**src/rtl/eoc_readout_slave_if.sv**
```systemverilog
// Wishbone classic 8-bit bus bundle for the EOC readout slave.
// Carries the master-driven request signals and the slave-driven
// ack/val/data return slice that feeds the downstream bus mux.
interface eoc_readout_slave_if;
    logic       wb_cyc_i;
    logic       wb_stb_i;
    logic       wb_we_i;
    logic [7:0] wb_adr_i;
    logic [7:0] wb_dat_i;
    logic [7:0] wb_dat_o;
    logic       wb_ack_o;
    logic       wb_val_o;

    modport master (
        output wb_cyc_i, wb_stb_i, wb_we_i, wb_adr_i, wb_dat_i,
        input  wb_dat_o, wb_ack_o, wb_val_o
    );

    modport slave (
        input  wb_cyc_i, wb_stb_i, wb_we_i, wb_adr_i, wb_dat_i,
        output wb_dat_o, wb_ack_o, wb_val_o
    );
endinterface

```
**src/rtl/eoc_readout_slave.sv**
```systemverilog
// End-of-column readout buffer for one double column.
// Hit words are captured into a DEPTH-entry FIFO and read out by a
// Wishbone master as bytes: STATUS, DATA_LO, DATA_HI, DROPS, CTRL.
// Optional macro EOC_TIMESTAMP_EN adds an 8-bit timestamp per entry,
// readable at offset 5, which then becomes the popping read.
module eoc_readout_slave #(
    parameter int         DEPTH = 8,
    parameter logic [7:0] BASE  = 8'h10,
    parameter int         HIT_W = 16
) (
    input  logic             wb_clk_i,
    input  logic             wb_rst_n_i,
    input  logic             hit_valid_i,
    input  logic [HIT_W-1:0] hit_data_i,
    eoc_readout_slave_if.slave wb,
    output logic             fifo_empty_o,
    output logic             fifo_full_o
);
    localparam int AW = $clog2(DEPTH);
    localparam int CW = AW + 1;
`ifdef EOC_TIMESTAMP_EN
    localparam int       EW      = HIT_W + 8;
    localparam bit [2:0] POP_OFF = 3'd5;
`else
    localparam int       EW      = HIT_W;
    localparam bit [2:0] POP_OFF = 3'd2;
`endif

    logic [EW-1:0] r_mem [DEPTH];
    logic [AW-1:0] r_wp, r_rp;
    logic [CW-1:0] r_cnt;
    logic [7:0]    r_drops;
    logic          r_ack;
    logic [7:0]    r_dat;
    logic          r_empty, r_full;
`ifdef EOC_TIMESTAMP_EN
    logic [7:0]    r_ts;
`endif

    logic          w_sel, w_go, w_rd, w_wr;
    logic [2:0]    w_off;
    logic          w_full_now, w_nonempty;
    logic          w_pop, w_flush, w_clr_drops, w_push, w_drop;
    logic [CW-1:0] w_cnt_nxt;
    logic [EW-1:0] w_head, w_entry;
    logic [7:0]    w_cnt8;
    logic [7:0]    w_rdat;
    logic          w_unused;

    assign w_sel       = wb.wb_cyc_i & wb.wb_stb_i & (wb.wb_adr_i[7:3] == BASE[7:3]);
    assign w_off       = wb.wb_adr_i[2:0];
    // A new access is only taken while no ack is outstanding.
    assign w_go        = w_sel & ~r_ack;
    assign w_rd        = w_go & ~wb.wb_we_i;
    assign w_wr        = w_go &  wb.wb_we_i;

    assign w_full_now  = (r_cnt == CW'(DEPTH));
    assign w_nonempty  = (r_cnt != '0);
    assign w_head      = r_mem[r_rp];
    assign w_cnt8      = 8'(r_cnt);

    // Empty-FIFO reads of the popping offset return zero and do not pop.
    assign w_pop       = w_rd & (w_off == POP_OFF) & w_nonempty;
    assign w_flush     = w_wr & (w_off == 3'd4) & wb.wb_dat_i[0];
    assign w_clr_drops = w_wr & (w_off == 3'd4) & wb.wb_dat_i[1];
    // A same-edge pop frees a slot, so a full FIFO still accepts the push.
    assign w_push      = hit_valid_i & ~w_flush & (~w_full_now | w_pop);
    assign w_drop      = hit_valid_i & ~w_flush & w_full_now & ~w_pop;

    assign w_unused    = ^{wb.wb_dat_i[7:2]};

`ifdef EOC_TIMESTAMP_EN
    assign w_entry = {r_ts, hit_data_i};
`else
    assign w_entry = hit_data_i;
`endif

    // Next occupancy: flush clears, otherwise push and pop net out.
    always_comb begin
        w_cnt_nxt = r_cnt;
        if (w_flush)
            w_cnt_nxt = '0;
        else if (w_push && !w_pop)
            w_cnt_nxt = r_cnt + CW'(1);
        else if (w_pop && !w_push)
            w_cnt_nxt = r_cnt - CW'(1);
    end

    // Read data mux, sampled from the pre-edge head and counters.
    always_comb begin
        w_rdat = 8'h00;
        if (w_rd) begin
            case (w_off)
                3'd0: w_rdat = {r_full, r_empty, 2'b00, w_cnt8[3:0]};
                3'd1: if (w_nonempty) w_rdat = w_head[7:0];
                3'd2: if (w_nonempty) w_rdat = w_head[15:8];
                3'd3: w_rdat = r_drops;
`ifdef EOC_TIMESTAMP_EN
                3'd5: if (w_nonempty) w_rdat = w_head[23:16];
`endif
                default: w_rdat = 8'h00;
            endcase
        end
    end

    // FIFO storage; contents need no reset since count gates every read.
    always_ff @(posedge wb_clk_i) begin
        if (w_push)
            r_mem[r_wp] <= w_entry;
    end

    // Pointers, occupancy flags and drop counter.
    always_ff @(posedge wb_clk_i) begin
        if (!wb_rst_n_i) begin
            r_wp    <= '0;
            r_rp    <= '0;
            r_cnt   <= '0;
            r_drops <= 8'h00;
            r_empty <= 1'b1;
            r_full  <= 1'b0;
        end else begin
            if (w_flush) begin
                r_wp <= '0;
                r_rp <= '0;
            end else begin
                if (w_push) r_wp <= r_wp + AW'(1);
                if (w_pop)  r_rp <= r_rp + AW'(1);
            end
            r_cnt   <= w_cnt_nxt;
            r_empty <= (w_cnt_nxt == '0);
            r_full  <= (w_cnt_nxt == CW'(DEPTH));
            if (w_clr_drops)
                r_drops <= 8'h00;
            else if (w_drop && r_drops != 8'hFF)
                r_drops <= r_drops + 8'h01;
        end
    end

    // Bus response: one-cycle ack/val with data, zero data otherwise.
    always_ff @(posedge wb_clk_i) begin
        if (!wb_rst_n_i) begin
            r_ack <= 1'b0;
            r_dat <= 8'h00;
        end else begin
            r_ack <= w_go;
            r_dat <= w_rdat;
        end
    end

`ifdef EOC_TIMESTAMP_EN
    // Free-running wrapping timestamp stored with each pushed word.
    always_ff @(posedge wb_clk_i) begin
        if (!wb_rst_n_i)
            r_ts <= 8'h00;
        else
            r_ts <= r_ts + 8'h01;
    end
`endif

    assign wb.wb_ack_o  = r_ack;
    assign wb.wb_val_o  = r_ack;
    assign wb.wb_dat_o  = r_dat;
    assign fifo_empty_o = r_empty;
    assign fifo_full_o  = r_full;
endmodule

```
**src/flat_wrapper.sv**
```systemverilog
// flat-port wrapper written by rule: the top's interface ports become plain ports
module eoc_readout_slave_flat 
#(
    parameter int         DEPTH = 8,
    parameter logic [7:0] BASE  = 8'h10,
    parameter int         HIT_W = 16
)
  (wb_clk_i, wb_rst_n_i, hit_valid_i, hit_data_i, fifo_empty_o, fifo_full_o, wb_wb_cyc_i, wb_wb_stb_i, wb_wb_we_i, wb_wb_adr_i, wb_wb_dat_i, wb_wb_dat_o, wb_wb_ack_o, wb_wb_val_o);
  eoc_readout_slave_if wb_i ();
  input  logic wb_clk_i;
  input  logic wb_rst_n_i;
  input  logic hit_valid_i;
  input  logic [HIT_W-1:0] hit_data_i;
  output logic fifo_empty_o;
  output logic fifo_full_o;
  input wire logic [$bits(wb_i.wb_cyc_i)-1:0] wb_wb_cyc_i;
  input wire logic [$bits(wb_i.wb_stb_i)-1:0] wb_wb_stb_i;
  input wire logic [$bits(wb_i.wb_we_i)-1:0] wb_wb_we_i;
  input wire logic [$bits(wb_i.wb_adr_i)-1:0] wb_wb_adr_i;
  input wire logic [$bits(wb_i.wb_dat_i)-1:0] wb_wb_dat_i;
  output wire logic [$bits(wb_i.wb_dat_o)-1:0] wb_wb_dat_o;
  output wire logic [$bits(wb_i.wb_ack_o)-1:0] wb_wb_ack_o;
  output wire logic [$bits(wb_i.wb_val_o)-1:0] wb_wb_val_o;
  assign wb_i.wb_cyc_i = wb_wb_cyc_i;
  assign wb_i.wb_stb_i = wb_wb_stb_i;
  assign wb_i.wb_we_i = wb_wb_we_i;
  assign wb_i.wb_adr_i = wb_wb_adr_i;
  assign wb_i.wb_dat_i = wb_wb_dat_i;
  assign wb_wb_dat_o = wb_i.wb_dat_o;
  assign wb_wb_ack_o = wb_i.wb_ack_o;
  assign wb_wb_val_o = wb_i.wb_val_o;
  eoc_readout_slave #(.DEPTH(DEPTH), .BASE(BASE), .HIT_W(HIT_W)) u_core (.wb_clk_i(wb_clk_i), .wb_rst_n_i(wb_rst_n_i), .hit_valid_i(hit_valid_i), .hit_data_i(hit_data_i), .wb(wb_i), .fifo_empty_o(fifo_empty_o), .fifo_full_o(fifo_full_o));
endmodule
```
**config.mk**
```make
export PLATFORM = ihp-sg13g2
export DESIGN_NAME = eoc_readout_slave_flat
export DESIGN_NICKNAME = d
export VERILOG_FILES = /design/src/rtl/eoc_readout_slave_if.sv /design/src/rtl/eoc_readout_slave.sv /design/src/flat_wrapper.sv
export SDC_FILE = /design/constraint.sdc
export NUM_CORES = 1
export LEC_CHECK = 0
export BUFFER_PORTS_ARGS = -buffer_cell sg13g2_buf_2
export CAP_MARGIN = 10
export CORE_MARGIN = 18
export CORE_UTILIZATION = 60
export DETAILED_ROUTE_END_ITERATION = 8
export PLACE_DENSITY_LB_ADDON = 0.25
export SLEW_MARGIN = 0
export SYNTH_ARGS = -nofsm -noshare
export SYNTH_HDL_FRONTEND = slang
export SYNTH_SLANG_ARGS = --single-unit
```
**constraint.sdc**
```tcl
create_clock -name wb_clk_i -period 2.4 [get_ports wb_clk_i]
set_clock_uncertainty 0.2 [all_clocks]
set_input_delay 0.6 -clock wb_clk_i [delete_from_list [all_inputs] [get_ports wb_clk_i]]
set_output_delay 0.6 -clock wb_clk_i [all_outputs]
set_load 0.01 [all_outputs]
```
Word-level counts from Yosys, hierarchy flattened. Memories as Yosys holds them, arrays and structs flattened. A register that Yosys moved wholly into a read port is not among the register bits. Cells that the tools add are included.

Input bits: 38. Bits in writable memories: 128. Flip-flop bits (word level): 29. Output and inout bits: 12. Word-level logic and storage cells: 64. Memories kept: 1.

Memory list: u_core.r_mem (depth 8, width 16, read ports 1, clocked after memory_dff 1, wr ports 1, RTL line eoc_readout_slave.sv:29) `logic [EW-1:0] r_mem [DEPTH];`.

Reductions and logical operators: 11. Bitwise gates (word level): 21. Multiplexer cells: 10. Equal/unequal tests: 8. $add $sub $neg: 5.

Operators with widths (number): 8-bit one-hot mux with 4 select lines (1); 8-bit two-way mux (2); 1-bit AND (14); 4-bit two-way mux (3); 8-bit by 1-bit adder with 8-bit output, second input constant (1); 4-bit equality test, second input constant (2); 8-bit != test, second input constant (1); 3-bit by 1-bit adder with 3-bit output, second input constant (2); 3-bit by 2-bit equality test with 1-bit output, second input constant (2); 3-bit two-way mux (2); 1-bit NOT (6); 5-bit by 2-bit equality test with 1-bit output, second input constant (1); 4-bit by 1-bit adder with 4-bit output, second input constant (1); 4-bit logical NOT (1); 4-bit nonzero test (1); 2-bit OR reduction (2); 4-bit by 1-bit subtractor with 4-bit output, second input constant (1); 3-bit by 1-bit equality test with 1-bit output, second input constant (1); 3-bit equality test, second input constant (1); 1-bit logical AND (3); 3-bit logical NOT (1); 1-bit logical NOT (2); 1-bit two-way mux (2); 2-bit AND reduction (1); 1-bit bitwise OR (1).

Depth between registers and ports, before layout. Gate-level depths: netlist (run 1).

Word-level depth: 15. Mapped depth: 10. Mapped depth without buffers: 6.

Worst setup path after synthesis (run 1). No wires, ideal clock.

Path kind: input -> register. Start point: in wb_wb_adr_i[7]. End point: mem u_core.r_mem[0][10] in the netlist's numbering. Path buffers: 3. Setup time: 122 ps. Slack: 246 ps. Data arrival time: 1832 ps. Data required time: 2078 ps. Cell stages on the path: 9. Path through: nor4_2 nand4_1 buf_4 o21ai_1 nand3b_1 nor3_2 buf_8 buf_16 mux2_1.

Longest elaborated chain between the ends: 11. Elaborated cells on any way between the ends: 15. Those cells by class: eq/ne (1); mux (2); bitwise (12).

Ends and longest elaborated chain: start, declared (RTL line flat_wrapper.sv:19) `input wire logic [$bits(wb_i.wb_adr_i)-1:0] wb_wb_adr_i;`; 5-bit by 2-bit equality test with 1-bit output (*) (RTL line eoc_readout_slave.sv:50) `assign w_sel = wb.wb_cyc_i & wb.wb_stb_i & (wb.wb_adr_i[7:3] == BASE[7:3]);`; 1-bit AND (*) (RTL line eoc_readout_slave.sv:50); 1-bit AND (*) (RTL line eoc_readout_slave.sv:53) `assign w_go = w_sel & ~r_ack;`; 1-bit AND (RTL line eoc_readout_slave.sv:55) `assign w_wr = w_go & wb.wb_we_i;`; 1-bit AND (2 in a row) (RTL line eoc_readout_slave.sv:64) `assign w_flush = w_wr & (w_off == 3'd4) & wb.wb_dat_i[0];`; 1-bit NOT (RTL line eoc_readout_slave.sv:67) `assign w_push = hit_valid_i & ~w_flush & (~w_full_now | w_pop);`; 1-bit AND (RTL line eoc_readout_slave.sv:67); 1-bit AND (*) (RTL line eoc_readout_slave.sv:67); 1-bit two-way mux (*) (RTL line eoc_readout_slave.sv:108) `if (w_push)`; 1-bit two-way mux (implied by the code) (*) (RTL line eoc_readout_slave.sv:109) `r_mem[r_wp] <= w_entry;`; end, declared (RTL line eoc_readout_slave.sv:29).

Mark *: on every way between the ends. The rest lies on a longest branch, timed or not.

Worst setup path after layout (run 1).
Start point: in wb_wb_adr_i[7]. End point: mem u_core.r_mem[2][6] in the netlist's numbering.

Same word-level chain as after synthesis.

==> results.cfg, run 1 <==
[outcome]
outcome = complete, but fails checks
violations = fanout limit

[synth]
synth_area_leader_cell = dfrbpq_1
synth-seq-area-share_pct = 55.3
yosys.area.top_type_share_pct = 55.3
ys_seq_elements = 160
syn_avg_cell_area_sq_um = 24.8
yosys_warnings = 1
synth_area_sq_um = 14200
synthTopCellsByArea = dfrbpq_1 (55%), mux2_1 (18%), mux4_1 (8.6%)
synthesis.instances = 572
synth_cell_types = 36
ys.flop_type = dfrbpq_1

[placed_design]
portBuffers = 43
gp_congestion = 0.500
dp_hpwl_mm = 16.9
dp.cells = 761

[clock_tree]
holdBufCountCts = 0
cts_tree = done
path_clk_slew_ps = 30
htree_num_levels = 5
postCtsSetupBuffers = 0
cts_buffers = 49
cts_resized = 0
cts.sinks = 160
clk_path_buf_depth = 3
clk_latency_ps = 370
root_buffer = buf_8

[power]
p_leak_nw = 522
irDropWorstVdd_uv = 33000
p_total_mw = 7.93
power_per_cell_area_nw_per_um2 = 469
clkPwrFrac_pct = 35.9
p_int_mw = 6.66
seq_power_share_pct = 56.0
p_sw_mw = 1.27
sw_frac_of_total_pct = 16.0
comb_power_share_pct = 8.1

[finish]
diodes = 0
instances_no_fill = 810
nNetsFinal = 850
final_layout_size_suffix_gt1_share_pct = 14.7
syn_to_final_growth_pct = 19.3

[floorplan]
die_area_sq_um = 36000
die_w_um = 190
tap_cells = 0
die_h_um = 190
ios = 50
start_util_pct = 61.2
row_count = 40
core_sq_um = 23200

[grt]
busiest_layer = Metal2
grt_overflow = 0
grt_pass1_wl_mm = 35.9
track_usage_pct = 8.73
grt_start_max_net_pins = 17
grtUsagemetal2_pct = 22.5
grt_pass1_vias = 5202
groute.layer.metal3.usage_pct = 13.3
antenna_found_initial = 0
use_metal4_pct = 0.174

[setup_path]
critPathSlowestCell = buf_1
cp.arrival_ps = 2120
path_cells = buf_2 -> nor4_2 -> nand4_1 -> o21ai_1 -> nand3b_1 -> buf_1 -> nor3_2 -> buf_1 -> mux2_1
cp.required_ps = 2450
crit_path_start_kind = input pin
cp-end-kind = flip-flop
critPathMostFrequentCell = buf_1
cp_max_fo = 5
cp_slowest_stage_delay_ps = 230
setup.worst_path.class = input pin to flip-flop

[timing]
max_freq_mhz = 482
period_needed_ps = 2080
rsz0062_at_grt = no
fin_tns_setup_ps = 0
worstMarginPinSlew_ps = 487
setup_viol = 0
slew_violations = 0
fin_crit_sh_pct = 86.5
final_hold_viol_count = 0
relSlewSlack_pct = 80.6
drv_fanout = 1

[routing]
detail_route.vias_per_cell = 6.09
drc_errors = 0
drtIter0Drc = 280
vias = 4931
ant_nets = 0
wire_per_inst_um = 28.4
drt-total-wl_mm = 23.0
dr.pass1.iters = 4

[flow_run]
maxCapViolCount = 0

[min_path]
hold_class = flip-flop to flip-flop
-- final cells by class --
cell class	instances	area, sq um
Fill cell	915	6250
Tie cell	160	1160
Timing Repair Buffer	92	849
Sequential cell	160	7840
Multi-Input combinational cell	339	5490
Clock buffer	49	1500
Inverter	10	54.4
-- logic make-up (layout without fill, tap and decap cells) --
group,after synthesis,in the layout,synth area share (%)
AOI/OAI and AO/OA,48,48,3.57
xor gates and xnor gates,11,11,1.13
buffers and inverters,72,151,5.88
DFF,160,160,55.3
muxes,173,173,26.7
other,1,160,0.0512
and+or+nand+nor,107,107,7.39
-- sequential cells by signal, summed over array words and instances (netlist names), named ones only --
signal and cells:
u_core.r_wp 3, u_core.fifo_empty_o 1, u_core.fifo_full_o 1, u_core.r_rp 3, u_core.wb.wb_ack_o 1, u_core.wb.wb_dat_o 8
u_core.r_drops 8, u_core.r_mem 128, u_core.r_cnt 4
-- critical path, delay by kind of cell --
family / cells / cell delay [ps]
simple gates: 4 / 650
buf+inv: 3 / 450
mux: 1 / 200
compound gates: 1 / 210
-- layout by cell type (no fill, tap or decap), types with 4 or more instances in the layout --
master / instances
nor3_2: 5
a21oi_1: 10
nor2_1: 21
and2_1: 10
dfrbpq_1: 160
buf_2: 54
buf_8: 34
nor4_1: 6
mux4_1: 32
nand2_1: 11
xnor2_1: 8
nor2b_1: 7
and3_1: 5
nand3_1: 14
buf_1: 32
buf_4: 4
a22oi_1: 18
nor3_1: 11
mux2_1: 141
tiehi: 160
o21ai_1: 12
buf_16: 17
a221oi_1: 4
inv_1: 10
-- synth_stat cells (7+ instances only) --
library cell / number
a21oi_1: 10
dfrbpq_1: 160
buf_8: 8
nor2b_1: 7
mux2_1: 141
nor2_1: 21
nand2_1: 11
o21ai_1: 12
nor3_1: 11
xnor2_1: 8
a22oi_1: 18
buf_1: 40
and2_1: 10
mux4_1: 32
inv_1: 10
nand3_1: 14
-- final timing paths --
| path | startpoint | end | slack (ps) | cells past startpoint |
|---|---|---|---|---|
| worst max-delay path | wb_wb_adr_i[7] | u_core.r_mem[2][6] | 320 | 9 |
| worst min-delay path | u_core.r_mem[7][2] | u_core.r_mem[7][2] | 110 | 1 |
| worst max register to register | u_core.wb.wb_ack_o | u_core.r_mem[2][6] | 510 | 8 |
| worst min register to register | u_core.r_mem[7][2] | u_core.r_mem[7][2] | 110 | 1 |
-- stage by stage --
| step | utilization, % | cell area (sq um) | hold WS (ps) | worst slack, ps |
|---|---|---|---|---|
| finish | 73.0 | 16900 | 115 | 325 |
| global route | 73.0 | 16900 | 124 | 241 |
| CTS | 73.0 | 16900 | 118 | 340 |
| detailed placement | 66.5 | 15400 | 109 | -28.0 |
| global placement | 66.5 | 15400 | 93.9 | -35.6 |
| floorplan | - | 15300 | 78.8 | 246 |
-- power groups by stage --
stage / clock network [mW] / registers, mW / logic (mW)
after floorplan: 0 / 4.40 / 0.548
after global placement: 0 / 4.45 / 0.610
after detailed placement: 0 / 4.48 / 0.627
after CTS: 2.87 / 4.45 / 0.636
after global routing: 3.00 / 4.48 / 0.690
final: 2.85 / 4.45 / 0.641
-- routing by layer --
layer,routed length [um],vias to the layer above
Metal1,-,2548
Metal2,12400,2274
Metal3,10000,107
Metal4,643,2
Metal5,10,-
(Power assumes the default switching activity.)
==> run 2: changes to the inputs <==
--- a/config.mk
+++ b/config.mk
@@ -10,7 +10,8 @@
 export CORE_MARGIN = 18
 export CORE_UTILIZATION = 60
 export DETAILED_ROUTE_END_ITERATION = 8
-export PLACE_DENSITY_LB_ADDON = 0.25
+export PLACE_DENSITY = 0.9
+export SKIP_CTS_REPAIR_TIMING = 1
 export SLEW_MARGIN = 0
 export SYNTH_ARGS = -nofsm -noshare
 export SYNTH_HDL_FRONTEND = slang
==> results.cfg, run 2 (synthesized netlist as in run 1, its figures left out) <==
[routing]
wire_per_inst_um = 31.5
drt-total-wl_mm = 25.5
vias = 5239
ant_nets = 0
drtIter0Drc = 305
detail_route.vias_per_cell = 6.48
drc_errors = 0
dr.pass1.iters = 5

[setup_path]
worstRegToRegCells = 7
setup.worst_path.class = input pin to flip-flop
crit_path_start_kind = input pin
cp-end-kind = flip-flop
cp_max_fo = 6
cp.required_ps = 2450
path_cells = buf_2 -> nor4_2 -> nand4_1 -> o21ai_1 -> and3_1 -> nand3_1 -> buf_1 -> mux2_1
cp_num_buf_inv = 2
r2r_slack_ps = 520
cp.arrival_ps = 2120
cp_slowest_stage_delay_ps = 250
cp_top_family = simple AND/OR/NAND/NOR gates
critPathSlowestCell = and3_1
worst-path-stages = 8

[timing]
drv_fanout = 1
fin_tns_setup_ps = 0
max_freq_mhz = 482
rsz0062_at_grt = no
fin_crit_sh_pct = 86.5
slew_violations = 0
relSlewSlack_pct = 81.9
worstMarginPinSlew_ps = 454
holdWs_ps = 114
period_needed_ps = 2080
setup_viol = 0
final_hold_viol_count = 0

[finish]
final_layout_size_suffix_gt1_share_pct = 14.7
post-route-util_pct = 72.7
top_register = u_core.r_mem
syn_to_final_growth_pct = 18.8
diodes = 0
largest_reg_flops = 128
design_area_sq_um = 16800
layout.cells.most_common_list = dfrbpq_1 (160), tiehi (160), mux2_1 (141)
nNetsFinal = 849

[floorplan]
die_w_um = 190
die_h_um = 190
ios = 50
die_area_sq_um = 36000
row_count = 40
core_sq_um = 23200
tap_cells = 0
start_util_pct = 61.2

[clock_tree]
clk_latency_ps = 370
cts.sinks = 160
cts_tree = done
root_buffer = buf_8
cts_buffers = 49
htree_num_levels = 5
path_clk_slew_ps = 30
clk_path_buf_depth = 3

[grt]
track_usage_pct = 9.65
grt_overflow = 0
grt_pass1_vias = 5371
grt_pass1_wl_mm = 39.4
antenna_found_initial = 0
grt_start_max_net_pins = 17

[power]
sw_frac_of_total_pct = 16.7
p_int_mw = 6.66
p_sw_mw = 1.34
p_total_mw = 8.00
seq_power_share_pct = 55.8
clkPwrFrac_pct = 36.0
irDropWorstVdd_uv = 9010
power_per_cell_area_nw_per_um2 = 475
comb_power_share_pct = 8.2
p_leak_nw = 533

[placed_design]
portBuffers = 43
dp_hpwl_mm = 17.6
placed_area_sq_um = 15300
gp_congestion = 0.505

[outcome]
outcome = complete, but fails checks
violations = fanout limit

[flow_run]
maxCapViolCount = 0

[min_path]
hold_depth = 2
hold_class = flip-flop to flip-flop
[run 2: layout make-up]
type	instances	area, sq um
sequential	160	7840
fill	868	6310
multi-input combinational	339	5490
clock buffer	49	1500
tie	160	1160
timing repair buffer	91	789
inverter	10	54.4
[run 2: power groups by stage]
stage	sequential (mW)	clock (mW)	combinational, mW
finish	4.46	2.88	0.660
global route	4.50	3.00	0.712
CTS	4.46	2.88	0.650
detailed placement	4.48	0	0.633
global placement	4.44	0	0.608
floorplan	4.40	0	0.548
[run 2: routing by layer]
metal	wire length [um]	GRT usage, %
Metal2	14100	26.6
Metal3	9810	13.2
Metal4	1550	0.548
Metal5	36	0
[run 2: through the flow]
step                      std cells  setup WS, ps
after CTS                       809           354
after global routing            809           230
final                           809           324
after detailed placement        760          17.7
after floorplan                 731           246
after global placement          760          48.4
[run 2: path summary, 6_finish.rpt]
kind,startpoint,to
setup / recovery,wb_wb_adr_i[7],u_core.r_mem[7][12]
hold / removal,u_core.r_drops[5],u_core.r_drops[5]
setup reg to reg,u_core.wb.wb_ack_o,u_core.r_mem[7][12]
hold reg to reg,u_core.r_drops[5],u_core.r_drops[5]
[run 2: worst reg2reg max path, stage delays in order (launching register included)]
cell and delay [ps]:
dfrbpq_1 180, nor2b_1 80, nand4_1 190, o21ai_1 200
and3_1 250, nand3_1 260, buf_1 230, mux2_1 180
